$ cat src/rtl/fir_stream_pkg.sv
// rtl/fir_stream_pkg.sv - shared width, rounding and saturation helpers for fir_stream
package fir_stream_pkg;

  // Accumulator wide enough that a full sum of TAPS products cannot overflow.
  function automatic int acc_width(input int data_w, input int coef_w, input int taps);
    return data_w + coef_w + $clog2(taps);
  endfunction

  // Half an LSB of the output, added before the shift for round-half-up.
  function automatic int round_const(input int frac);
    return 1 << (frac - 1);
  endfunction

  // Largest representable output sample.
  function automatic int sat_max(input int data_w);
    return (1 << (data_w - 1)) - 1;
  endfunction

  // Smallest representable output sample.
  function automatic int sat_min(input int data_w);
    return -(1 << (data_w - 1));
  endfunction

endpackage

$ cat src/rtl/fir_stream_round_sat.sv
// rtl/fir_stream_round_sat.sv - round, shift and narrow the accumulator; FIR_STREAM_SAT_EN selects clamp over wrap
module fir_stream_round_sat
  import fir_stream_pkg::*;
#(
  parameter int DATA_W = 8,
  parameter int ACC_W  = 19,
  parameter int FRAC   = 6
) (
  input  logic signed [ACC_W-1:0]  i_acc,
  output logic signed [DATA_W-1:0] o_data
);

  localparam int                      SH_W   = ACC_W - FRAC;
  localparam logic signed [ACC_W-1:0] LP_RND = ACC_W'(round_const(FRAC));

  logic signed [ACC_W-1:0] w_rounded;
  logic signed [SH_W-1:0]  w_shifted;
  logic                    w_unused_frac;

  // The arithmetic shift right by FRAC is just dropping the fraction bits.
  assign w_rounded     = i_acc + LP_RND;
  assign w_shifted     = w_rounded[ACC_W-1:FRAC];
  assign w_unused_frac = ^w_rounded[FRAC-1:0];

`ifdef FIR_STREAM_SAT_EN
  localparam logic signed [SH_W-1:0] LP_MAX = SH_W'(sat_max(DATA_W));
  localparam logic signed [SH_W-1:0] LP_MIN = SH_W'(sat_min(DATA_W));

  // Clamp the shifted result into the output range.
  always_comb begin
    if (w_shifted > LP_MAX) begin
      o_data = LP_MAX[DATA_W-1:0];
    end else if (w_shifted < LP_MIN) begin
      o_data = LP_MIN[DATA_W-1:0];
    end else begin
      o_data = w_shifted[DATA_W-1:0];
    end
  end
`else
  logic w_unused_high;

  // Two's-complement wrap: keep only the low DATA_W bits.
  assign o_data        = w_shifted[DATA_W-1:0];
  assign w_unused_high = ^w_shifted[SH_W-1:DATA_W];
`endif

endmodule

$ cat src/rtl/fir_stream.sv
// rtl/fir_stream.sv - streaming pipelined FIR with programmable taps; output narrowing set by FIR_STREAM_SAT_EN
module fir_stream
  import fir_stream_pkg::*;
#(
  parameter int DATA_W = 8,
  parameter int COEF_W = 8,
  parameter int TAPS   = 8,
  parameter int FRAC   = 6
) (
  input  logic                      clk,
  input  logic                      reset,
  input  logic                      coef_we,
  input  logic [$clog2(TAPS)-1:0]   coef_addr,
  input  logic signed [COEF_W-1:0]  coef_data,
  input  logic                      in_valid,
  input  logic signed [DATA_W-1:0]  in_data,
  output logic                      out_valid,
  output logic signed [DATA_W-1:0]  out_data
);

  localparam int                       AW       = $clog2(TAPS);
  localparam int                       PROD_W   = DATA_W + COEF_W;
  localparam int                       ACC_W    = acc_width(DATA_W, COEF_W, TAPS);
  localparam logic signed [COEF_W-1:0] LP_UNITY = COEF_W'(1 << FRAC);

  logic signed [DATA_W-1:0] r_x    [TAPS];
  logic signed [COEF_W-1:0] r_coef [TAPS];
  logic signed [PROD_W-1:0] r_prod [TAPS];
  logic                     r_v0;
  logic                     r_v1;
  logic                     r_out_valid;
  logic signed [DATA_W-1:0] r_out_data;
  logic signed [ACC_W-1:0]  w_sum;
  logic signed [DATA_W-1:0] w_narrow;

  // Delay line: shift in a new sample only when one is offered.
  always_ff @(posedge clk) begin
    if (!reset) begin
      for (int k = 0; k < TAPS; k++) r_x[k] <= '0;
      r_v0 <= 1'b0;
    end else begin
      r_v0 <= in_valid;
      if (in_valid) begin
        r_x[0] <= in_data;
        for (int k = 1; k < TAPS; k++) r_x[k] <= r_x[k-1];
      end
    end
  end

  // Coefficient registers: reset to identity, out-of-range addresses match no tap.
  always_ff @(posedge clk) begin
    if (!reset) begin
      for (int k = 0; k < TAPS; k++) r_coef[k] <= (k == 0) ? LP_UNITY : '0;
    end else if (coef_we) begin
      for (int k = 0; k < TAPS; k++) begin
        if ({1'b0, coef_addr} == (AW+1)'(k)) r_coef[k] <= coef_data;
      end
    end
  end

  // Product stage: uses coefficients as they stand at this edge.
  always_ff @(posedge clk) begin
    if (!reset) begin
      for (int k = 0; k < TAPS; k++) r_prod[k] <= '0;
      r_v1 <= 1'b0;
    end else begin
      r_v1 <= r_v0;
      if (r_v0) begin
        for (int k = 0; k < TAPS; k++) begin
          r_prod[k] <= PROD_W'(r_coef[k]) * PROD_W'(r_x[k]);
        end
      end
    end
  end

  // Sum the sign-extended products at full accumulator width.
  always_comb begin
    w_sum = '0;
    for (int k = 0; k < TAPS; k++) w_sum = w_sum + ACC_W'(r_prod[k]);
  end

  fir_stream_round_sat #(
    .DATA_W (DATA_W),
    .ACC_W  (ACC_W),
    .FRAC   (FRAC)
  ) u_round_sat (
    .i_acc  (w_sum),
    .o_data (w_narrow)
  );

  // Output register: data only updates with a valid result, otherwise holds.
  always_ff @(posedge clk) begin
    if (!reset) begin
      r_out_valid <= 1'b0;
      r_out_data  <= '0;
    end else begin
      r_out_valid <= r_v1;
      if (r_v1) r_out_data <= w_narrow;
    end
  end

  assign out_valid = r_out_valid;
  assign out_data  = r_out_data;

endmodule

$ cat config.mk
export PLATFORM = ihp-sg13g2
export DESIGN_NAME = fir_stream
export DESIGN_NICKNAME = d
export VERILOG_FILES = /design/src/rtl/fir_stream_pkg.sv /design/src/rtl/fir_stream_round_sat.sv /design/src/rtl/fir_stream.sv
export SDC_FILE = /design/constraint.sdc
export NUM_CORES = 2
export LEC_CHECK = 0
export BUFFER_PORTS_ARGS = -buffer_cell sg13g2_buf_2
export CAP_MARGIN = 5
export CORE_MARGIN = 20
export CORE_UTILIZATION = 65
export CTS_CLUSTER_DIAMETER = 120
export DETAILED_ROUTE_END_ITERATION = 8
export MAX_ROUTING_LAYER = Metal4
export PLACE_DENSITY = 0.82
export SLEW_MARGIN = 5
export SYNTH_ARGS = -nofsm -noshare
export SYNTH_HDL_FRONTEND = slang
export SYNTH_SLANG_ARGS = --single-unit
$ cat constraint.sdc
create_clock -name clk -period 4 [get_ports clk]
set_clock_uncertainty 0.15 [all_clocks]
set_input_delay 0.4 -clock clk [delete_from_list [all_inputs] [get_ports clk]]
set_output_delay 0.4 -clock clk [all_outputs]
set_load 0.005 [all_outputs]
# Word-level counts from Yosys, hierarchy flattened
# Memory sizes are Yosys's and may differ from the RTL's.
# Index checks and enable logic that the tools add are counted.
[classes] multipliers=8 bitwise=24 muxes=63 eq_ne=7 add_sub_neg=8 n_reduce_logical=1
[ops] cell="multiplier 8 x 8 -> 16 bit" count=8
[ops] cell="two-way mux 16 bit" count=8
[ops] cell="two-way mux 8 bit" count=16
[ops] cell="adder 14 bit" count=7
[ops] cell="two-way mux 1 bit" count=39
[ops] cell="OR 1 bit" count=24
[ops] cell="adder 14 x 7 -> 14 bit (second input constant)" count=1
[ops] cell="== test 3 bit (second input constant)" count=4
[ops] cell="== test 3 x 2 -> 1 bit (second input constant)" count=2
[ops] cell="== test 3 x 1 -> 1 bit (second input constant)" count=1
[ops] cell="zero test 3 bit" count=1
[word_totals] elab_cells=118 ff_bits=11 in_bits=23 output_inout_bits=9 mem_bits_rw=256 mem_count=3
[memory_table] name="r_prod" depth=8 width=16 read_ports=8 rd_clocked_by_memory_dff=0 write_ports=8 line="fir_stream.sv:28" text="logic signed [PROD_W-1:0] r_prod [TAPS];"
[memory_table] name="r_coef" depth=8 width=8 read_ports=8 rd_clocked_by_memory_dff=0 write_ports=8 line="fir_stream.sv:27" text="logic signed [COEF_W-1:0] r_coef [TAPS];"
[memory_table] name="r_x" depth=8 width=8 read_ports=8 rd_clocked_by_memory_dff=0 write_ports=8 line="fir_stream.sv:26" text="logic signed [DATA_W-1:0] r_x [TAPS];"

# Logic depth before layout (Yosys ltp)
[logic_depth] word_depth=8 mapped_depth=25

# Hierarchy
# Synthesis repeated with hierarchy kept, for this count alone.
[unflattened] hier_cells=6813 hier_area_um2=76525.3
[by_module_without_submodules] mod="fir_stream" cells_per_inst=6796 n_inst=1 area_each_um2=76322.1
[by_module_without_submodules] mod="fir_stream_round_sat" cells_per_inst=17 n_inst=1 area_each_um2=203.2

# Worst setup path before layout
# No wires, ideal clock.
[synth_timing] path_kind="register to register" start="mem r_x[7][4], in the netlist r_x[1][28]" end="mem r_prod[3][29] (netlist name)" arrival_time_ns=2.578 stages_incl_launch_ff=22 synth_period_minus_slack_ns=2.851 path_buffers=3 path_slack_ns=1.149 path_cell_list="dfrbpq_1 buf_16 buf_16 a22oi_1 o21ai_1 xnor2_1 xor2_1 xor2_1 xor2_1 nand3_1 a221oi_1 or4_1 a221oi_1 buf_2 nor3_1 or2_1 nand3_1 a221oi_1 o21ai_1 xnor2_1 a21oi_2 nor2_2"
[synth_lines] item="start, declared" line="fir_stream.sv:26"
[synth_lines] item="end, declared" line="fir_stream.sv:28"

==> impl_metrics.py <==
metrics = {
    "pwr": {
        "clockPowerShare_pct": 39.3,
        "seqPwrFrac_pct": 50.3,
        "power_mw": 6.99,
        "p_comb_share_pct": 10.4,
        "power_density_mw_per_mm2": 101,
        "power_leakage_nw": 2340,
        "sw_frac_of_total_pct": 20.3,
        "vdd_drop_max_v": 0.00312,
        "p_int_mw": 5.58,
        "p_sw_mw": 1.42,
    },
    "hold_path": {
        "min_from": "in_data[1]",
        "whs_endpoint": "r_x[0][1]$_SDFFCE_PN0P_",
        "hp-class": "primary input to flip-flop",
        "min_path_cells": 3,
    },
    "timing": {
        "fmax_mhz": 277,
        "period_needed_ps": 3610,
        "setup_slack_ps": 391,
        "setup_viol": 0,
        "fin_crit_sh_pct": 90.2,
        "worstMarginPinSlew_ps": 693,
        "maxSlewViolCount": 0,
        "hold_violations": 0,
        "rsz0062_at_grt": "false",
        "finalSetupTns_ps": 0,
        "fanout_violations": 0,
        "relSlewSlack_pct": 72.4,
    },
    "routing": {
        "wire_per_inst_um": 22.8,
        "drtIter0Drc": 2457,
        "drc": 0,
        "vias": 37500,
        "totalWireLength_um": 137000,
        "viasPerCell": 6.23,
        "first_pass_iters": 5,
        "antenna_left": 0,
    },
    "worst_setup_path": {
        "crit_type": "flip-flop to flip-flop",
        "r2r_start": "r_coef[0][5]$_SDFFCE_PN0P_",
        "r2r_slack_ps": 390,
        "crit_fanout": 8,
        "critPathRequiredTime_ps": 4000,
        "endpoint_kind": "flip-flop",
        "worstRegToRegCells": 20,
        "arrival_ps": 3610,
        "timing.rr.end": "r_prod[0][12]$_SDFFCE_PN0P_",
        "start_kind": "flip-flop",
    },
    "cells_and_area": {
        "area_delta_synth_final_pct": 1.99,
        "layout.cells.non_filler": 6015,
        "fin_nets": 6026,
        "nFillCells": 5572,
        "diodes": 0,
        "drive_gt1_share_pct": 1.70,
    },
    "cts": {
        "clkTransAtPathRegs_ps": 30,
        "cts_resized": 0,
        "cts_hold_buf": 0,
        "cts.sinks": 251,
        "cts_tree": "done",
        "cts-root-buf": "buf_16",
        "h-tree-depth": 3,
        "clockBufferDepth": 3,
        "clk_latency_ps": 280,
        "cts_setup_buffers": 0,
        "cts_buffers": 43,
    },
    "place": {
        "dp_hpwl_um": 111000,
        "portBuffers": 31,
        "dp_slack_ps": 474,
        "place_inst": 5958,
        "gp_congestion": 0.621,
    },
    "floorplan": {
        "fp-row-count": 84,
        "die_w_um": 363,
        "dieHeight_um": 363,
        "tap_cells": 0,
        "core_area_mm2": 0.102,
        "io_pins": 32,
        "initial_core_util_pct": 66.2,
        "die_area_mm2": 0.132,
    },
    "synth": {
        "ys_seq_area_share_pct": 18.1,
        "syn-instance-count": 5956,
        "yosys.area.top_type": "dfrbpq_1",
        "ys_ff_latch": 251,
        "synth_top_area_share_pct": 18.1,
        "synth.distinct_cells": 37,
        "ys_warn_count": 1,
        "syn_avg_cell_area_um2": 11.4,
        "synth_area_mm2": 0.0678,
        "synthTopCellsByArea": "dfrbpq_1 18%, xnor2_1 16%, nand2_1 10%",
    },
    "grt": {
        "antenna_found_initial": 0,
        "overflow": 0,
        "grt_pass1_wl_um": 217000,
        "grt_max_degree": 9,
        "grt_pass1_vias": 35200,
        "grt_usage_pct": 18.2,
    },
    "outcome": {
        "outcome": "complete, no violations",
    },
    "run": {
        "drv_cap": 0,
    },
}
metal layers:
metal	vias up	GRT usage [%]	wire [um]
Metal1	19500	-	-
Metal2	16700	31.9	67100
Metal3	1343	21.7	61900
Metal4	0	0.189	8390
Metal5	-	-	0
state kept, by name, summed over array words and instances, names as in the netlist:
name / flops
r_prod: 112
out_valid: 1
out_data: 8
r_x: 64
r_v1: 1
r_coef: 64
r_v0: 1
final cells by class:
type,count,area [um^2],share of cell area (%)
tie,251,1820,2.63
inverter,164,894,1.29
multi-input combinational,4858,48600,70.3
timing repair buffer,434,3220,4.65
sequential,251,12300,17.8
clock buffer,51,2290,3.31
clock inverter,6,43.5,0.0630
cells in the final DEF, fill, tap and decap left out:
cell type,synthesis,final
nor3_1,83,83
buf_8,17,1
xor2_1,206,206
a221oi_1,62,62
inv_4,0,1
nor4_1,11,11
buf_16,4,50
nand2b_1,229,229
nand3b_1,41,41
inv_1,163,165
buf_2,162,37
o21ai_1,594,594
and3_1,17,17
a21o_1,103,103
mux4_1,2,2
nand3_1,152,152
nand4_1,57,57
nand2_2,3,3
or3_1,21,21
a21oi_2,1,1
or2_1,93,93
nor2b_1,111,111
nor2_1,489,489
xnor2_1,755,755
and2_1,178,178
mux2_1,37,37
nor2_2,4,4
tiehi,1,251
dfrbpq_1,251,251
and4_1,8,8
a22oi_1,157,157
nor4_2,1,1
or4_1,7,7
nand2_1,962,962
a21oi_1,474,474
buf_1,452,397
inv_2,1,4
worst max-delay path by stage:
stage                                          start                     endpoint  depth (start not counted)
after global placement      r_x[1][26]$_SDFFCE_PN0P_  r_prod[3][29]$_SDFFCE_PN0P_                         19
final                     r_coef[0][5]$_SDFFCE_PN0P_  r_prod[0][12]$_SDFFCE_PN0P_                         20
after global routing      r_coef[0][5]$_SDFFCE_PN0P_  r_prod[0][12]$_SDFFCE_PN0P_                         20
after CTS                 r_coef[0][5]$_SDFFCE_PN0P_  r_prod[0][12]$_SDFFCE_PN0P_                         20
after detailed placement  r_coef[0][5]$_SDFFCE_PN0P_  r_prod[0][12]$_SDFFCE_PN0P_                         20
after floorplan             r_x[1][28]$_SDFFCE_PN0P_  r_prod[3][29]$_SDFFCE_PN0P_                         21
critical path: stages, from the launching register on:
cell      delay (ps)
dfrbpq_1         320
buf_2            190
nand2_1          110
xnor2_1          130
xnor2_1          150
xnor2_1          130
xnor2_1          280
o21ai_1          120
a221oi_1         190
xor2_1           270
buf_1            210
or3_1            150
a221oi_1          80
nor3_1           210
nand2_1          150
nor2_1           110
a22oi_1           90
o21ai_1          120
xnor2_1          110
nand2_1          110
a21oi_1          100
metrics by stage:
step	hold WS (ps)	util [%]	instance area (um^2)
floorplan	141	-	69600
global placement	136	65.2	66800
detailed placement	139	65.2	66800
CTS	87.9	67.5	69100
global route	86.8	67.5	69100
finish	142	67.5	69100
kinds of logic (layout without fill, tap and decap cells):
logic type             Yosys count  in the layout  synth area share (%)
AND/OR/NAND/NOR               2467           2467                  29.9
XOR/XNOR                       961            961                  20.6
other                            1            251                0.0107
multiplexers                    39             39                  1.10
flip-flops                     251            251                  18.1
AO/OA/AOI/OAI                 1391           1391                  20.1
buffers and inverters          846            655                  10.2
Yosys cell counts:
cell type  number
and3_1         17
a21oi_2         1
a221oi_1       62
buf_4          47
nand2_1       962
tiehi           1
or2_1          93
inv_1         163
nor2_1        489
xnor2_1       755
nor2b_1       111
a21o_1        103
inv_2           1
nand3b_1       41
o21ai_1       594
and2_1        178
and4_1          8
nand4_1        57
nand3_1       152
nor4_1         11
nor3_1         83
mux2_1         37
dfrbpq_1      251
mux4_1          2
nand2_2         3
buf_16          4
nor4_2          1
nand2b_1      229
nor2_2          4
xor2_1        206
buf_8          17
a21oi_1       474
buf_2         162
buf_1         452
a22oi_1       157
or4_1           7
or3_1          21
power by group through the flow:
| stage | combinational [mW] | clock [mW] | sequential, mW |
|---|---|---|---|
| finish | 0.724 | 2.75 | 3.52 |
| floorplan | 0.595 | 0 | 3.51 |
| detailed placement | 0.710 | 0 | 3.55 |
| global placement | 0.692 | 0 | 3.55 |
| CTS | 0.713 | 2.76 | 3.52 |
| global route | 0.801 | 2.86 | 3.53 |
Note: power is estimated with default switching activity, not from simulation.
